[src/rtl/lsu_align_unit_if.sv]
// Pipeline-request, load/store response and data-memory port bundle for lsu_align_unit.
// The slave side is the align unit; the master side is the pipeline plus memory.
interface lsu_align_unit_if #(
   parameter int ADDR_W = 9
) ();
   logic              req_valid;
   logic              req_we;
   logic [2:0]        req_funct3;
   logic [31:0]       req_addr;
   logic [31:0]       req_wdata;
   logic              busy;
   logic              resp_valid;
   logic [31:0]       resp_rdata;
   logic              resp_err;
   logic              mem_we;
   logic [ADDR_W-1:0] mem_addr;
   logic [31:0]       mem_wdata;
   logic [3:0]        mem_strb;
   logic [31:0]       mem_rdata;

   modport slave (
      input  req_valid, req_we, req_funct3, req_addr, req_wdata, mem_rdata,
      output busy, resp_valid, resp_rdata, resp_err,
      output mem_we, mem_addr, mem_wdata, mem_strb
   );

   modport master (
      output req_valid, req_we, req_funct3, req_addr, req_wdata, mem_rdata,
      input  busy, resp_valid, resp_rdata, resp_err,
      input  mem_we, mem_addr, mem_wdata, mem_strb
   );
endinterface

[src/rtl/lsu_align_unit.sv]
// MEM-stage load/store aligner: byte strobes, lane shifting, load extension, and
// splitting of word-crossing half/word accesses into two aligned accesses.
module lsu_align_unit #(
   parameter int ADDR_W = 9,
   parameter int XLEN   = 32
) (
   input  logic              clk,
   input  logic              reset,
   lsu_align_unit_if.slave   bus
);
   typedef enum logic {IDLE = 1'b0, HI = 1'b1} state_t;

   state_t            state_reg, state_next;

   logic              lat_we_reg;
   logic [2:0]        lat_funct3_reg;
   logic [1:0]        lat_off_reg;
   logic [ADDR_W-1:0] lat_addr_reg;
   logic [3:0]        lat_strb_hi_reg;
   logic [XLEN-1:0]   lat_wdata_hi_reg;
   logic [XLEN-1:0]   lo_reg;
   logic [XLEN-1:0]   resp_rdata_reg;
   logic              resp_valid_reg;
   logic              resp_err_reg;

   logic [1:0]        off;
   logic [3:0]        size_mask;
   logic [7:0]        byte_mask;
   logic              legal;
   logic              split;
   logic [2*XLEN-1:0] wdata_shift;
   logic [XLEN-1:0]   lo_word;
   logic [XLEN-1:0]   hi_word;
   logic              accept_split;

   logic              busy_c;
   logic              we_c;
   logic [ADDR_W-1:0] addr_c;
   logic [3:0]        strb_c;
   logic [XLEN-1:0]   wdata_c;
   logic              ld_fire;
   logic [2:0]        ld_f3;
   logic [XLEN-1:0]   ld_word;
   logic              err_fire;

   logic              unused_addr;
   assign unused_addr = ^bus.req_addr[31:ADDR_W];

   function automatic logic [31:0] extend(input logic [2:0] f3, input logic [31:0] w);
      case (f3)
         3'b000:  extend = {{24{w[7]}}, w[7:0]};
         3'b001:  extend = {{16{w[15]}}, w[15:0]};
         3'b100:  extend = {24'h0, w[7:0]};
         3'b101:  extend = {16'h0, w[15:0]};
         default: extend = w;
      endcase
   endfunction

   always_comb begin
      off = bus.req_addr[1:0];
      case (bus.req_funct3[1:0])
         2'b00:   size_mask = 4'b0001;
         2'b01:   size_mask = 4'b0011;
         default: size_mask = 4'b1111;
      endcase
      case (bus.req_funct3)
         3'b000, 3'b001, 3'b010: legal = 1'b1;
         3'b100, 3'b101:         legal = !bus.req_we;
         default:                legal = 1'b0;
      endcase
      byte_mask   = {4'h0, size_mask} << off;
      split       = |byte_mask[7:4];
      // Upper half of the 64-bit shift is exactly the data for the second access.
      wdata_shift = {{XLEN{1'b0}}, bus.req_wdata} << {off, 3'b000};
      lo_word     = bus.mem_rdata >> {off, 3'b000};
      hi_word     = XLEN'({bus.mem_rdata, lo_reg} >> {lat_off_reg, 3'b000});
   end

   assign accept_split = (state_reg == IDLE) && bus.req_valid && legal && split;

   // State register
   always_ff @(posedge clk or negedge reset) begin
      if (!reset) begin
         state_reg <= IDLE;
      end else begin
         state_reg <= state_next;
      end
   end

   // Next-state logic
   always_comb begin
      state_next = state_reg;
      case (state_reg)
         IDLE: if (accept_split) state_next = HI;
         HI:   state_next = IDLE;
      endcase
   end

   // Output logic
   always_comb begin
      busy_c   = 1'b0;
      we_c     = 1'b0;
      addr_c   = '0;
      strb_c   = 4'h0;
      wdata_c  = '0;
      ld_fire  = 1'b0;
      ld_f3    = bus.req_funct3;
      ld_word  = lo_word;
      err_fire = 1'b0;
      case (state_reg)
         IDLE: begin
            if (bus.req_valid) begin
               if (legal) begin
                  addr_c  = {bus.req_addr[ADDR_W-1:2], 2'b00};
                  strb_c  = bus.req_we ? byte_mask[3:0] : 4'hF;
                  wdata_c = wdata_shift[XLEN-1:0];
                  we_c    = bus.req_we;
                  busy_c  = split;
                  ld_fire = !bus.req_we && !split;
               end else begin
                  err_fire = 1'b1;
               end
            end
         end
         HI: begin
            addr_c  = lat_addr_reg + ADDR_W'(4);
            strb_c  = lat_we_reg ? lat_strb_hi_reg : 4'hF;
            wdata_c = lat_wdata_hi_reg;
            we_c    = lat_we_reg;
            ld_fire = !lat_we_reg;
            ld_f3   = lat_funct3_reg;
            ld_word = hi_word;
         end
      endcase
      // Reset must silence the memory port immediately, including mid-split.
      if (!reset) begin
         busy_c = 1'b0;
         we_c   = 1'b0;
         strb_c = 4'h0;
      end
   end

   always_ff @(posedge clk or negedge reset) begin
      if (!reset) begin
         lat_we_reg       <= 1'b0;
         lat_funct3_reg   <= 3'h0;
         lat_off_reg      <= 2'h0;
         lat_addr_reg     <= '0;
         lat_strb_hi_reg  <= 4'h0;
         lat_wdata_hi_reg <= '0;
         lo_reg           <= '0;
         resp_rdata_reg   <= '0;
         resp_valid_reg   <= 1'b0;
         resp_err_reg     <= 1'b0;
      end else begin
         resp_valid_reg <= ld_fire;
         resp_err_reg   <= err_fire;
         if (ld_fire) begin
            resp_rdata_reg <= extend(ld_f3, ld_word);
         end
         if (accept_split) begin
            lat_we_reg       <= bus.req_we;
            lat_funct3_reg   <= bus.req_funct3;
            lat_off_reg      <= off;
            lat_addr_reg     <= {bus.req_addr[ADDR_W-1:2], 2'b00};
            lat_strb_hi_reg  <= byte_mask[7:4];
            lat_wdata_hi_reg <= wdata_shift[2*XLEN-1:XLEN];
            if (!bus.req_we) begin
               lo_reg <= bus.mem_rdata;
            end
         end
      end
   end

   assign bus.busy       = busy_c;
   assign bus.mem_we     = we_c;
   assign bus.mem_addr   = addr_c;
   assign bus.mem_strb   = strb_c;
   assign bus.mem_wdata  = wdata_c;
   assign bus.resp_valid = resp_valid_reg;
   assign bus.resp_rdata = resp_rdata_reg;
   assign bus.resp_err   = resp_err_reg;
endmodule

[src/flat_wrapper.sv]
// flat-port wrapper written by rule: the top's interface ports become plain ports
module lsu_align_unit_flat 
#(
   parameter int ADDR_W = 9,
   parameter int XLEN   = 32
)
  (clk, reset, bus_req_valid, bus_req_we, bus_req_funct3, bus_req_addr, bus_req_wdata, bus_mem_rdata, bus_busy, bus_resp_valid, bus_resp_rdata, bus_resp_err, bus_mem_we, bus_mem_addr, bus_mem_wdata, bus_mem_strb);
  lsu_align_unit_if #(.ADDR_W(ADDR_W)) bus_i ();
  input  logic clk;
  input  logic reset;
  input wire logic [$bits(bus_i.req_valid)-1:0] bus_req_valid;
  input wire logic [$bits(bus_i.req_we)-1:0] bus_req_we;
  input wire logic [$bits(bus_i.req_funct3)-1:0] bus_req_funct3;
  input wire logic [$bits(bus_i.req_addr)-1:0] bus_req_addr;
  input wire logic [$bits(bus_i.req_wdata)-1:0] bus_req_wdata;
  input wire logic [$bits(bus_i.mem_rdata)-1:0] bus_mem_rdata;
  output wire logic [$bits(bus_i.busy)-1:0] bus_busy;
  output wire logic [$bits(bus_i.resp_valid)-1:0] bus_resp_valid;
  output wire logic [$bits(bus_i.resp_rdata)-1:0] bus_resp_rdata;
  output wire logic [$bits(bus_i.resp_err)-1:0] bus_resp_err;
  output wire logic [$bits(bus_i.mem_we)-1:0] bus_mem_we;
  output wire logic [$bits(bus_i.mem_addr)-1:0] bus_mem_addr;
  output wire logic [$bits(bus_i.mem_wdata)-1:0] bus_mem_wdata;
  output wire logic [$bits(bus_i.mem_strb)-1:0] bus_mem_strb;
  assign bus_i.req_valid = bus_req_valid;
  assign bus_i.req_we = bus_req_we;
  assign bus_i.req_funct3 = bus_req_funct3;
  assign bus_i.req_addr = bus_req_addr;
  assign bus_i.req_wdata = bus_req_wdata;
  assign bus_i.mem_rdata = bus_mem_rdata;
  assign bus_busy = bus_i.busy;
  assign bus_resp_valid = bus_i.resp_valid;
  assign bus_resp_rdata = bus_i.resp_rdata;
  assign bus_resp_err = bus_i.resp_err;
  assign bus_mem_we = bus_i.mem_we;
  assign bus_mem_addr = bus_i.mem_addr;
  assign bus_mem_wdata = bus_i.mem_wdata;
  assign bus_mem_strb = bus_i.mem_strb;
  lsu_align_unit #(.ADDR_W(ADDR_W), .XLEN(XLEN)) u_core (.clk(clk), .reset(reset), .bus(bus_i));
endmodule
[config.mk]
export PLATFORM = asap7
export DESIGN_NAME = lsu_align_unit_flat
export DESIGN_NICKNAME = d
export VERILOG_FILES = /design/src/rtl/lsu_align_unit_if.sv /design/src/rtl/lsu_align_unit.sv /design/src/flat_wrapper.sv
export SDC_FILE = /design/constraint.sdc
export NUM_CORES = 1
export LEC_CHECK = 0
export BUFFER_PORTS_ARGS = -buffer_cell BUFx2_ASAP7_75t_R
export CAP_MARGIN = 20
export CORE_ASPECT_RATIO = 1.4
export CORE_MARGIN = 1
export CORE_UTILIZATION = 33
export CORNER = BC
export CTS_BUF_LIST = BUFx4_ASAP7_75t_R BUFx8_ASAP7_75t_R
export CTS_CLUSTER_SIZE = 14
export DETAILED_ROUTE_END_ITERATION = 6
export GPL_TIMING_DRIVEN = 0
export PLACE_DENSITY_LB_ADDON = 0.15
export SETUP_SLACK_MARGIN = 10.0
export SYNTH_ARGS = -nofsm -noshare
export SYNTH_HDL_FRONTEND = slang
export SYNTH_SLANG_ARGS = --single-unit
[constraint.sdc]
# times in ps, capacitances in fF
create_clock -name clk -period 320 [get_ports clk]
set_clock_uncertainty 20 [all_clocks]
set_input_delay 64 -clock clk [delete_from_list [all_inputs] [get_ports clk]]
set_output_delay 64 -clock clk [all_outputs]
set_load 5 [all_outputs]
[asap7_excerpts/config.mk]
# From asap7/config.mk (excerpt)
# The design's config.mk overrides what is set with ?=.
export DONT_USE_CELLS          = *x1p*_ASAP7* *xp*_ASAP7*
export DONT_USE_CELLS          += SDF* ICG*
export IO_PLACER_H             ?= M4
export IO_PLACER_V             ?= M5
export MIN_ROUTING_LAYER       ?= M2
export MIN_CLK_ROUTING_LAYER   ?= M4
export MAX_ROUTING_LAYER       ?= M7
[asap7_excerpts/tech.lef]
# From asap7/lef/asap7_tech_1x_201209.lef (excerpt)
LAYER M2
  TYPE ROUTING ;
  DIRECTION HORIZONTAL ;
  WIDTH 0.018 ;
  PITCH 0.045 0.036 ;
END M2
LAYER M3
  TYPE ROUTING ;
  DIRECTION VERTICAL ;
  PITCH 0.036 ;
  WIDTH 0.018 ;
END M3
LAYER M4
  TYPE ROUTING ;
  DIRECTION HORIZONTAL ;
  PITCH 0.048 ;
  WIDTH 0.024 ;
END M4
LAYER M5
  TYPE ROUTING ;
  DIRECTION VERTICAL ;
  PITCH 0.048 ;
  WIDTH 0.024 ;
END M5
LAYER M6
  TYPE ROUTING ;
  DIRECTION HORIZONTAL ;
  PITCH 0.064 ;
  WIDTH 0.032 ;
END M6
LAYER M7
  TYPE ROUTING ;
  DIRECTION VERTICAL ;
  PITCH 0.064 ;
  WIDTH 0.032 ;
  TYPE ROUTING ;
  DIRECTION VERTICAL ;
END M7
# From asap7/lef/asap7sc7p5t_28_R_1x_220121a.lef (excerpt)
SITE asap7sc7p5t
  CLASS CORE ;
  SIZE 0.054 BY 0.270 ;
END asap7sc7p5t
[asap7_excerpts/setRC.tcl]
# From asap7/setRC.tcl (excerpt)
# Resistance in kohm and capacitance in fF, per um of wire. Final timing uses extracted values instead.
set_layer_rc -layer M2 -resistance 4.62311E-02 -capacitance 1.84542E-01
set_layer_rc -layer M3 -resistance 3.63251E-02 -capacitance 1.53955E-01
set_layer_rc -layer M4 -resistance 2.03083E-02 -capacitance 1.89434E-01
set_layer_rc -layer M5 -resistance 1.93005E-02 -capacitance 1.71593E-01
set_layer_rc -layer M6 -resistance 1.18619E-02 -capacitance 1.76146E-01
set_layer_rc -layer M7 -resistance 1.25311E-02 -capacitance 1.47030E-01
set_wire_rc -signal -resistance 3.23151E-02 -capacitance 1.73323E-01
set_wire_rc -clock -resistance 5.13971E-02 -capacitance 1.44549E-01
[asap7_excerpts/cells.lib]
/* Excerpt of the cell library that the flow read, with its values unchanged. Cells: for some kinds
   of gate, the type with the most instances after synthesis of run 1. Some cells of the worst setup
   path after synthesis of run 1 are included. Delay tables are given for some arcs of that path,
   cut to the rows and columns near its slews and loads. Of an arc's conditions, only those that set
   its delay on the path are kept. All files have the units and conditions of the first. Other
   cells, attributes and tables are omitted. */
/* asap7/lib/NLDM/asap7sc7p5t_AO_RVT_FF_nldm_211120.lib.gz */
library (asap7sc7p5t_AO_RVT_FF_nldm_211120) {
  delay_model : table_lookup;
  capacitive_load_unit (1,ff);
  leakage_power_unit : "1pW";
  time_unit : "1ps";
  voltage_unit : "1V";
  nom_temperature : 0;
  nom_voltage : 0.77;
  operating_conditions (PVT_0P77V_0C) {
    process : 1;
    temperature : 0;
    voltage : 0.77;
  }
  lu_table_template (delay_template_7x7_x1) {
    variable_1 : input_net_transition;
    variable_2 : total_output_net_capacitance;
  }
  cell (AO21x1_ASAP7_75t_R) {
    area : 0.08748;
    leakage_power () {
      value : 82.0151;
    }
    pin (Y) {
      direction : output;
      function : "(A1 * A2) + (B)";
      timing () {
        related_pin : "B";
        timing_sense : positive_unate;
        timing_type : combinational;
        when : "(!A1 * A2)";
        cell_fall (delay_template_7x7_x1) {
          index_1 ("5, 10");
          index_2 ("0.72, 1.44");
          values ( \
            "14.9859, 17.1689", \
            "16.1007, 18.2854" \
          );
        }
      }
    }
    pin (A1) {
      direction : input;
      capacitance : 0.620008;
    }
    pin (A2) {
      direction : input;
      capacitance : 0.634173;
    }
    pin (B) {
      direction : input;
      capacitance : 0.634463;
    }
  }
}
/* asap7/lib/NLDM/asap7sc7p5t_INVBUF_RVT_FF_nldm_220122.lib.gz */
library (asap7sc7p5t_INVBUF_RVT_FF_nldm_211120) {
  lu_table_template (delay_template_7x7_x1) {
    variable_1 : input_net_transition;
    variable_2 : total_output_net_capacitance;
  }
  cell (BUFx2_ASAP7_75t_R) {
    area : 0.0729;
    pin (Y) {
      direction : output;
      function : "A";
      timing () {
        related_pin : "A";
        timing_sense : positive_unate;
        timing_type : combinational;
        cell_fall (delay_template_7x7_x1) {
          index_1 ("5, 10, 20, 40");
          index_2 ("5.76, 11.52, 23.04");
          values ( \
            "19.421, 26.363, 39.8217", \
            "21.0313, 27.9712, 41.4448", \
            "24.1683, 31.066, 44.5322", \
            "29.1814, 36.1697, 49.6531" \
          );
        }
      }
    }
    pin (A) {
      direction : input;
      capacitance : 0.577042;
    }
  }
  cell (INVx1_ASAP7_75t_R) {
    area : 0.04374;
    leakage_power () {
      value : 32.6162;
    }
    pin (Y) {
      direction : output;
      function : "!A";
    }
    pin (A) {
      direction : input;
      capacitance : 0.683716;
    }
  }
}
/* asap7/lib/NLDM/asap7sc7p5t_OA_RVT_FF_nldm_211120.lib.gz */
library (asap7sc7p5t_OA_RVT_FF_nldm_211120) {
  lu_table_template (delay_template_7x7_x1) {
    variable_1 : input_net_transition;
    variable_2 : total_output_net_capacitance;
  }
  cell (OA211x2_ASAP7_75t_R) {
    area : 0.11664;
    pin (Y) {
      direction : output;
      function : "(A1 * B * C) + (A2 * B * C)";
      timing () {
        related_pin : "B";
        timing_sense : positive_unate;
        timing_type : combinational;
        when : "(A1 * A2 * C)";
        cell_fall (delay_template_7x7_x1) {
          index_1 ("5, 10");
          index_2 ("2.88, 5.76, 11.52");
          values ( \
            "28.4498, 33.0229, 40.6906", \
            "30.0301, 34.6137, 42.2793" \
          );
        }
      }
    }
    pin (A1) {
      direction : input;
      capacitance : 0.541166;
    }
    pin (A2) {
      direction : input;
      capacitance : 0.570419;
    }
    pin (B) {
      direction : input;
      capacitance : 0.437017;
    }
    pin (C) {
      direction : input;
      capacitance : 0.447261;
    }
  }
}
/* asap7/lib/NLDM/asap7sc7p5t_SIMPLE_RVT_FF_nldm_211120.lib.gz */
library (asap7sc7p5t_SIMPLE_RVT_FF_nldm_250407) {
  lu_table_template (delay_template_7x7) {
    variable_1 : input_net_transition;
    variable_2 : total_output_net_capacitance;
  }
  cell (AND2x2_ASAP7_75t_R) {
    area : 0.08748;
    pin (Y) {
      direction : output;
      function : "(A * B)";
      timing () {
        related_pin : "A";
        timing_sense : positive_unate;
        timing_type : combinational;
        cell_fall (delay_template_7x7) {
          index_1 ("20, 40");
          index_2 ("1.44, 2.88");
          values ( \
            "19.8157, 22.0731", \
            "25.0816, 27.4386" \
          );
        }
      }
    }
    pin (A) {
      direction : input;
      capacitance : 0.565527;
    }
    pin (B) {
      direction : input;
      capacitance : 0.577011;
    }
  }
  cell (OR2x2_ASAP7_75t_R) {
    area : 0.08748;
    pin (Y) {
      direction : output;
      function : "(A) + (B)";
      timing () {
        related_pin : "B";
        timing_sense : positive_unate;
        timing_type : combinational;
        cell_fall (delay_template_7x7) {
          index_1 ("5, 10");
          index_2 ("1.44, 2.88");
          values ( \
            "16.225, 18.6723", \
            "17.7157, 20.1673" \
          );
        }
      }
    }
    pin (A) {
      direction : input;
      capacitance : 0.574119;
    }
    pin (B) {
      direction : input;
      capacitance : 0.572042;
    }
  }
}
/* asap7/lib/NLDM/asap7sc7p5t_SEQ_RVT_FF_nldm_220123.lib */
library (asap7sc7p5t_SEQ_RVT_FF_nldm_220123) {
  cell (DFFASRHQNx1_ASAP7_75t_R) {
    area : 0.37908;
    leakage_power () {
      value : 190.671;
    }
    pin (QN) {
      direction : output;
      function : "IQN";
    }
    pin (CLK) {
      direction : input;
      capacitance : 0.503152;
    }
    pin (D) {
      direction : input;
      capacitance : 0.623429;
    }
    pin (RESETN) {
      direction : input;
      capacitance : 0.802909;
    }
    pin (SETN) {
      direction : input;
      capacitance : 1.16446;
    }
    ff (IQN,IQNN) {
      clear : "!SETN";
      clocked_on : "CLK";
      next_state : "!D";
      preset : "!RESETN";
    }
  }
}
; ---- Use of the excerpt's cells after synthesis of run 1
[synth_cells_by_type]
columns = lib_cell, n, area_um2
row1 = AO21x1, 132, 11.547
row2 = DFFASRHQNx1, 107, 40.562
row3 = INVx1, 93, 4.068
row4 = AND2x2, 77, 6.736
row5 = BUFx2, 58, 4.228
row6 = OA211x2, 31, 3.616
row7 = OR2x2, 19, 1.662
row8 = types not in the excerpt (33), 403, 47.283
row9 = all cells, 920, 119.702

; ---- Cell delays on the worst setup path before layout of run 1
; No wires, ideal clock.
[synth_launch]
kind = input to output
port_arrival_ps = 64.0
[synth_arcs]
columns = lib_cell, arc, edge_in_out, input_transition_ps, fanout, load_fF, cell_delay_ps
row1 = BUFx3, A to Y, fall to fall, 0.0, 10, 6.84, 15.8
row2 = BUFx3, A to Y, fall to fall, 14.5, 10, 5.61, 19.3
row3 = BUFx2, A to Y, fall to fall, 12.6, 10, 9.05, 25.8
row4 = AND2x2, A to Y, fall to fall, 25.2, 1, 0.63, 19.9
row5 = AO21x1, B to Y, fall to fall, 5.8, 2, 1.06, 16.2
row6 = OR2x2, B to Y, fall to fall, 9.0, 1, 0.43, 15.7
row7 = OA211x2, B to Y, fall to fall, 5.6, 1, 5.00, 32.0
[synth_capture]
arrival_time_ps = 208.8
t_required_ps = 236.0
setup_slack_ps = 27.2

==> flow_metrics.py, run 1 <==
metrics = {
    "setup_path": {
        "cp-end-kind": "output pin",
        "arrival_ps": 222,
        "critical_path_class": "in2out",
        "rrSetupSlack_ps": 57,
        "reg2regPathDepth": 7,
        "timing.rr.end": "u_core.bus.resp_rdata[12]",
        "critPathLaunchType": "input port",
        "r2r-start": "u_core.state_reg",
        "endpoint": "bus_mem_wdata[12]",
        "startpoint": "bus_req_addr[0]",
        "required_ps": 236,
        "critical_path.max_fanout": 10,
    },
    "sta": {
        "finalHoldViolCount": 0,
        "min_period_ps": 306.3,
        "tns_ps": 0,
        "final-setup-viol-count": 0,
        "grt_setup_unrepaired": "yes",
        "slew_violations": 0,
        "tightestPinTransition_ps": 110.2,
        "relSlewSlack_pct": 65.55,
        "fmax_ghz": 3.265,
        "period_share_pct": 95.71,
    },
    "clock_tree": {
        "cts_sinks": 107,
        "clkLatencyLatePin_ps": 45,
        "cts_buffer_depth": 2,
        "cts-root-buf": "BUFx8",
        "cts_buffers": 9,
        "cts_max_level": 3,
        "cts_tree": "built",
        "cts.reportedPaths.clkPinSlew_ps": 15,
    },
    "die": {
        "die_w_um": 18.10,
        "coreArea_um2": 359.4,
        "die_area_um2": 444.0,
        "fp-row-count": 83,
        "die_h_um": 24.53,
        "start_util_pct": 33.30,
        "io_pins": 184,
    },
    "detailed_routing": {
        "drt_iter0_drc": 230,
        "routed_via_density": 7.412,
        "drc_errors": 0,
        "wl_per_cell_um": 2.924,
        "wl_mm": 4.009,
        "vias": 10160,
        "ant_nets": 0,
        "dr.pass1.iters": 4,
    },
    "final_layout": {
        "fillers": 2026,
        "syn_to_final_growth_pct": 21.19,
        "final_nets": 1304,
        "antenna_cells": 0,
        "finish.utilization_pct": 40.36,
        "drive_gt1_share_pct": 41.91,
        "layout_commonest_cell": "BUFx2",
        "final_cell_mix": "BUFx2, AO21x1, DFFASRHQNx1, TIEHIx1, INVx1",
    },
    "power_and_ir_drop": {
        "cellPowerDensity_nw_per_um2": 14630,
        "ir_drop_v": 0.004941,
        "p_leak_uw": 0.07532,
    },
    "yosys": {
        "synth_area_um2": 119.7,
        "yosysTopAreaCellShare_pct": 33.89,
        "async_reset_ff_share_pct": 100.0,
        "avgSynthCellArea_um2": 0.1301,
        "synthDistinctLibCells": 40,
        "syn-instance-count": 920,
        "synth_area_leaders": "DFFASRHQNx1, AO21x1, NAND2x1, AND2x2, OA21x2",
        "synth_ff_type": "DFFASRHQNx1",
        "synth_warnings": 1,
        "yosysSeqAreaShare_pct": 33.89,
        "synth_seq_cells": 107,
        "synth_top_cell_by_area": "DFFASRHQNx1",
    },
    "global_routing": {
        "grt_pass1_vias": 9326,
        "grt_max_degree": 56,
        "grt_usage_pct": 10.73,
        "grt_pass1_wl_mm": 5.752,
        "grt_overflow_total": 0,
    },
    "placed_design": {
        "gp_congestion": 0.6099,
        "dp_hpwl_mm": 3.097,
        "io_buffers": 156,
    },
    "min_path": {
        "hold_class": "in2async",
    },
    "status": {
        "outcome": "complete, no violations",
    },
    "job": {
        "maxCapViolCount": 0,
    },
}
## Yosys cell counts (2+ instances only)
cell type    instances
AO21x1             132
DFFASRHQNx1        107
INVx1               93
NAND2x1             82
AND2x2              77
OA21x2              60
BUFx2               58
OA211x2             31
NOR2x1              30
AO22x1              29
OA31x2              24
AND3x1              22
AO32x1              20
AOI21x1             20
OR2x2               19
AO221x1             16
AO222x2             16
BUFx3               15
OAI21x1             12
AOI211x1             8
BUFx6f               8
OAI22x1              8
OR3x1                7
BUFx4f               3
NAND3x1              3
AND3x4               2
AND4x1               2
AO21x2               2
AOI22x1              2
XOR2x2               2
## kinds of logic after synthesis
| kind of cell | count (synthesis) | share of synthesized area [%] |
|---|---|---|
| DFF | 107 | 33.89 |
| and+or+nand+nor | 246 | 18.48 |
| AOI/OAI and AO/OA | 382 | 37.58 |
| xor gates and xnor gates | 2 | 0.2680 |
| buffers and inverters | 181 | 9.720 |
| other | 2 | 0.07308 |
## worst min-delay path by stage
| stage | start | end | slack [ps] |
|---|---|---|---|
| after floorplan | u_core.lat_strb_hi_reg[0] | u_core.lat_strb_hi_reg[0] | 15 |
| after global placement | u_core.lat_strb_hi_reg[0] | u_core.lat_strb_hi_reg[0] | 17 |
| after detailed placement | u_core.lat_strb_hi_reg[0] | u_core.lat_strb_hi_reg[0] | 17 |
| after CTS | reset | u_core.bus.resp_rdata[3] | 5 |
| after global routing | reset | u_core.bus.resp_rdata[3] | 7 |
| final | reset | u_core.bus.resp_rdata[3] | 7 |
## critical path, stage by stage
cell    delay, ps
BUFx6f         13
BUFx4f         19
BUFx6f         19
BUFx3          21
AND2x2         19
AO21x1         15
AO32x1         23
BUFx2          20
## cell type report
class | count | area, µm² | share of cell area (%)
Inverter | 96 | 4.330 | 2.985
Tie cell | 109 | 4.768 | 3.286
Timing Repair Buffer | 164 | 12.66 | 8.724
Multi-Input combinational cell | 631 | 67.61 | 46.60
Tap cell | 166 | 4.841 | 3.337
Clock inverter | 3 | 0.1750 | 0.1206
Buffer | 83 | 8.179 | 5.638
Sequential cell | 107 | 40.56 | 27.96
Clock buffer | 12 | 1.954 | 1.347
## repair_timing
item / 4_1_cts / 5_1_grt
gates resized for setup: 31 / 12
endpoints found under the setup margin: 43 / 26
endpoints found under the hold margin: 7 / 0
setup buffers: 5 / 0
gates cloned: 1 / 0
hold buffers: 1 / 0
pin swaps: 1 / 1
## through the flow
stage	power, µW	instance area [µm²]	setup slack [ps]	instances	hold WS (ps)
finish	2122	145.1	13.73	1371	6.705
detailed placement	1782	141.3	-26.28	1351	16.62
global placement	1779	140.6	-81.02	1349	17.05
global route	2190	145.1	7.809	1371	6.716
floorplan	1547	124.4	27.19	1027	15.24
CTS	2124	144.6	7.991	1371	5.214
## per-layer routing
metal	wire [µm]	global-route usage, %
M7	0	0
M6	0	0
M5	136	3.141
M4	368	3.324
M3	2085	23.41
M2	1419	22.07
## power by group
| group | internal [µW] | leakage (µW) | total [µW] | switching, µW |
|---|---|---|---|---|
| sequential | 632 | 0.0125 | 735 | 102 |
| clock | 159 | 0.00177 | 335 | 175 |
| combinational | 501 | 0.0610 | 1050 | 552 |
Power figures use the tool's default switching activity.
==> run 2, diff against run 1 <==
- BUFFER_PORTS_ARGS: -buffer_cell BUFx2_ASAP7_75t_R -> -buffer_cell BUFx4_ASAP7_75t_R
- CORE_ASPECT_RATIO: 1.4 -> 0.8
==> run 2 against run 1 <==
Sequential cell count unchanged. Hold slack worse by 7.1 ps. Final cell count down 2.6%. The flow now finishes with violations (negative hold slack). Sequential share of layout area down 0.88 points. First-iteration DRC count is 7.8% higher. Critical path depth unchanged. Via count increased by 6.0%. Global-route usage grew 0.12 points. Register-to-register slack lost 7 ps.
==> flow_metrics.py, run 2 (same netlist as run 1, synthesis figures left out) <==
metrics = {
    "sta": {
        "period_share_pct": 96.86,
        "final-setup-viol-count": 0,
        "hold_ws_ps": -0.3785,
        "fmax_ghz": 3.226,
        "finalHoldViolCount": 2,
        "min_period_ps": 309.9,
        "relSlewSlack_pct": 31.00,
        "grt_setup_unrepaired": "yes",
        "tightestPinTransition_ps": 220.8,
        "tns_ps": 0,
        "slew_violations": 0,
    },
    "setup_path": {
        "arrival_ps": 226,
        "required_ps": 236,
        "critical_path_class": "in2out",
        "cp-end-kind": "output pin",
        "critical_path.max_fanout": 10,
        "critPathLaunchType": "input port",
    },
    "detailed_routing": {
        "wl_per_cell_um": 3.061,
        "wl_mm": 4.089,
        "ant_nets": 0,
        "drt_iter0_drc": 248,
        "vias": 10780,
        "dr.pass1.iters": 4,
        "routed_via_density": 8.065,
        "drc_errors": 0,
    },
    "final_layout": {
        "drive_gt1_share_pct": 42.57,
        "fillers": 1887,
        "final_cell_mix": "AO21x1, BUFx4, DFFASRHQNx1, TIEHIx1, INVx1",
        "finalInstanceArea_um2": 149.8,
        "final_nets": 1313,
        "antenna_cells": 0,
        "instances_no_fill": 1336,
        "syn_to_final_growth_pct": 25.14,
    },
    "status": {
        "violations": "negative hold slack",
        "outcome": "complete, but fails checks",
    },
    "clock_tree": {
        "cts_buffer_depth": 2,
        "cts.reportedPaths.clkPinSlew_ps": 23,
        "clkLatencyLatePin_ps": 56,
        "cts_buffers": 9,
        "cts_max_level": 3,
        "cts-root-buf": "BUFx4",
        "cts_tree": "built",
        "cts_sinks": 107,
    },
    "die": {
        "start_util_pct": 33.69,
        "fp-row-count": 62,
        "die_area_um2": 443.4,
        "die_w_um": 23.29,
        "io_pins": 184,
        "coreArea_um2": 355.3,
        "die_h_um": 19.03,
    },
    "global_routing": {
        "grt_pass1_vias": 8983,
        "grt_usage_pct": 10.85,
        "grt_pass1_wl_mm": 5.713,
        "grt_max_degree": 114,
        "grt_overflow_total": 0,
    },
    "power_and_ir_drop": {
        "p_leak_uw": 0.08273,
        "cellPowerDensity_nw_per_um2": 14150,
        "finalPower_uw": 2120,
        "ir_drop_v": 0.005215,
    },
    "placed_design": {
        "io_buffers": 156,
        "dp_hpwl_mm": 2.981,
        "gp_congestion": 0.6191,
        "dp_cells": 1307,
        "placed_cell_area_um2": 143.9,
    },
    "min_path": {
        "hold_class": "in2async",
    },
    "job": {
        "maxCapViolCount": 0,
    },
}
-- run 2: area by class of cell --
class	instances	area, µm²	share of cell area, %
timing repair buffer	173	18.59	12.41
buffer	82	8.646	5.772
tap	124	3.616	2.414
clock inverter	4	0.5540	0.3699
multi-input combinational	632	67.80	45.26
clock buffer	9	0.9185	0.6132
tie	109	4.768	3.183
inverter	96	4.345	2.901
sequential	107	40.56	27.08
-- run 2: power breakdown --
group	switching [µW]	internal (µW)
combinational	562	569
sequential	105	630
clock	178	76.2
total	845	1280
-- run 2: path summary, 6_finish.rpt --
path | depth (start not counted) | startpoint | slack [ps] | end
max | 8 | bus_req_addr[0] | 10 | bus_mem_wdata[13]
min | 1 | reset | -0.4 | u_core.lo_reg[11]
max reg2reg | 9 | u_core.state_reg | 49 | u_core.bus.resp_rdata[12]
min reg2reg | 1 | u_core.lat_strb_hi_reg[0] | 18 | u_core.lat_strb_hi_reg[0]
max in group asynchronous | 1 | reset | 221 | u_core.bus.resp_rdata[19]
min in group clk | 2 | bus_req_wdata[24] | 5 | u_core.lat_wdata_hi_reg[16]
-- run 2: per-layer routing --
metal  vias to the layer above  GRT usage [%]  wire, µm
M1                        3696              -         -
M2                        6091          28.35      1713
M3                         834          19.06      1761
M4                         154          3.297       461
M5                           0          2.877       152
M6                           0              0         0
M7                           -              0         0
-- run 2: timing repair --
action	4_1_cts	5_1_grt
pin swaps	3	11
setup endpoints to repair	45	44
gates resized for setup	51	60
hold buffers	0	2
hold endpoints to repair	0	2
setup buffers	10	1
gates cloned	2	4
-- run 2: through the flow --
stage                     utilization, %  setup slack [ps]
after floorplan                        -             27.19
after global placement             40.51            -29.66
after detailed placement           40.51            -30.50
after CTS                          41.63             10.02
after global routing               42.17             3.034
final                              42.17             10.06
-- run 2: worst max-delay path, cell delays in order --
cell,delay [ps]
BUFx6f,13
BUFx3,21
BUFx6f,20
BUFx3,21
AND2x2,19
AO21x1,15
AO32x1,25
BUFx4f,17
==> run 3, diff against run 2 <==
- SETUP_SLACK_MARGIN: 10.0 -> 30.0
- SLEW_MARGIN: default -> 0
==> run 3 against run 2 <==
The run ends with negative hold slack, max-slew violations, negative setup slack unresolved. Die area stayed put. Sequential cell count stayed put. Critical path depth fell by 5. Non-clock buffer count rose by 12. Critical path type unchanged. First-iteration DRC count did not move. Clock power up 14%. Core utilization grew 0.76 points.
==> flow_metrics.py, run 3 (same netlist as run 1, synthesis figures left out) <==
metrics = {
    "min_path": {
        "hold_class": "in2async",
    },
    "power_and_ir_drop": {
        "p_leak_uw": 0.08668,
        "p_int_uw": 1319,
        "cellPowerDensity_nw_per_um2": 14270,
        "finalPower_uw": 2176,
        "switching_power_uw": 856.3,
        "p_clk_share_pct": 13.3,
        "sequentialPowerShare_pct": 33.9,
        "ir_drop_v": 0.005859,
        "switching_share_pct": 39.36,
        "comb_power_share_pct": 52.8,
    },
    "sta": {
        "tightestPinTransition_ps": 334.1,
        "hold_ws_ps": -12.06,
        "grt_setup_unrepaired": "yes",
        "relSlewSlack_pct": -4.394,
        "finalWorstSetupSlack_ps": -10.10,
        "fmax_ghz": 3.029,
        "min_period_ps": 330.1,
        "final-setup-viol-count": 5,
        "tns_ps": -28.20,
        "finalHoldViolCount": 4,
        "period_share_pct": 103.2,
        "slew_violations": 28,
    },
    "setup_path": {
        "crit_buf_inv": 2,
        "critical_path_class": "in2out",
        "path_common_cell": "BUFx6f",
        "critical_path.max_fanout": 111,
        "critPathLaunchType": "input port",
        "cp-end-kind": "output pin",
        "arrival_ps": 246,
        "slowest_delay_ps": 58,
        "crit_slowest_cell": "AND2x2",
        "critPathTopFamily": "simple AND/OR/NAND/NOR gates",
        "path_cells": "BUFx6f -> AND2x2 -> BUFx6f",
        "required_ps": 236,
    },
    "final_layout": {
        "syn_to_final_growth_pct": 27.38,
        "final_cell_mix": "AO21x1, BUFx4, DFFASRHQNx1, TIEHIx1, INVx1",
        "instances_no_fill": 1350,
        "antenna_cells": 0,
        "drive_gt1_share_pct": 43.80,
        "finish.utilization_pct": 42.92,
        "final_nets": 1324,
        "layout_commonest_cell": "AO21x1",
    },
    "clock_tree": {
        "cts_max_level": 3,
        "cts_sinks": 107,
        "cts.reportedPaths.clkPinSlew_ps": 25,
        "cts_buffers": 9,
        "cts_buffer_depth": 2,
        "clkLatencyLatePin_ps": 55,
        "cts-root-buf": "BUFx4",
        "cts_tree": "built",
    },
    "global_routing": {
        "grt_pass1_vias": 9138,
        "grt_max_degree": 114,
        "grt_pass1_wl_mm": 5.784,
        "grt_overflow_total": 0,
        "grt_usage_pct": 11.01,
    },
    "die": {
        "die_area_um2": 443.4,
        "io_pins": 184,
        "start_util_pct": 33.69,
        "die_w_um": 23.29,
        "die_h_um": 19.03,
        "fp-row-count": 62,
        "coreArea_um2": 355.3,
    },
    "job": {
        "maxCapViolCount": 0,
    },
    "status": {
        "violations": "negative hold slack, max-slew violations, negative setup slack",
        "outcome": "complete, but fails checks",
    },
    "placed_design": {
        "dp_cells": 1307,
        "dp_hpwl_mm": 2.985,
        "io_buffers": 156,
        "gp_congestion": 0.6146,
    },
    "detailed_routing": {
        "drc_errors": 0,
        "wl_per_cell_um": 3.042,
        "dr.pass1.iters": 4,
        "wl_mm": 4.107,
        "ant_nets": 0,
        "routed_via_density": 7.953,
        "drt_iter0_drc": 248,
        "vias": 10740,
    },
}
[run 3: worst reg2reg max path: stages, from the launching register on]
cell         delay (ps)
DFFASRHQNx1          45
BUFx6f               17
BUFx6f               17
BUFx12f              12
BUFx3                19
AND3x4               23
NOR2x2               16
AOI211x1             40
BUFx6f               27
OA31x2               25
[run 3: through the flow]
| stage | worst slack [ps] | instance area [µm²] |
|---|---|---|
| global placement | -28.23 | 144.0 |
| global route | -2.880 | 152.5 |
| floorplan | 32.84 | 124.4 |
| detailed placement | -28.30 | 144.0 |
| CTS | 5.910 | 151.7 |
| finish | -10.10 | 152.5 |
[run 3: layout make-up]
class                           count  area (µm²)
Buffer                             85       9.258
Clock buffer                       12       1.298
Clock inverter                      4      0.5978
Fill cell                        1872       202.8
Inverter                           96       4.345
Multi-Input combinational cell    631       67.93
Sequential cell                   107       40.56
Tap cell                          124       3.616
Tie cell                          109       4.768
Timing Repair Buffer              182       20.11
[run 3: repair_timing]
item	CTS	global route
hold buffers	0	3
hold endpoints to repair	0	5
setup buffers	16	3
cloned	5	0
resized for setup	144	10
pin swaps	23	5
setup endpoints to repair	45	45
[run 3: layer usage]
metal / track usage [%] / vias up / wire [µm]
M7: 0.1651 / - / 7
M6: 0 / 2 / 0
M5: 3.187 / 4 / 177
M4: 4.425 / 171 / 498
M3: 19.05 / 874 / 1758
M2: 27.75 / 5967 / 1665
M1: - / 3719 / -
[run 3: power by group through the flow]
stage,Combinational [µW],Clock [µW],Sequential [µW]
after CTS,1140,295,736
after detailed placement,1090,0,754
after global placement,1090,0,754
after floorplan,810,0,738
final,1150,290,737
after global routing,1190,311,744
[run 3: worst paths after layout]
kind,start,endpoint,slack [ps],cells past startpoint
max in group asynchronous,reset,u_core.lo_reg[28],193,1
min in group clk,bus_req_wdata[28],u_core.lat_wdata_hi_reg[20],6,2
max,reset,bus_mem_we,-10,3
min,reset,u_core.lo_reg[3],-12,1
max reg2reg,u_core.state_reg,u_core.bus.resp_rdata[16],46,9
min reg2reg,u_core.lat_strb_hi_reg[0],u_core.lat_strb_hi_reg[0],18,1
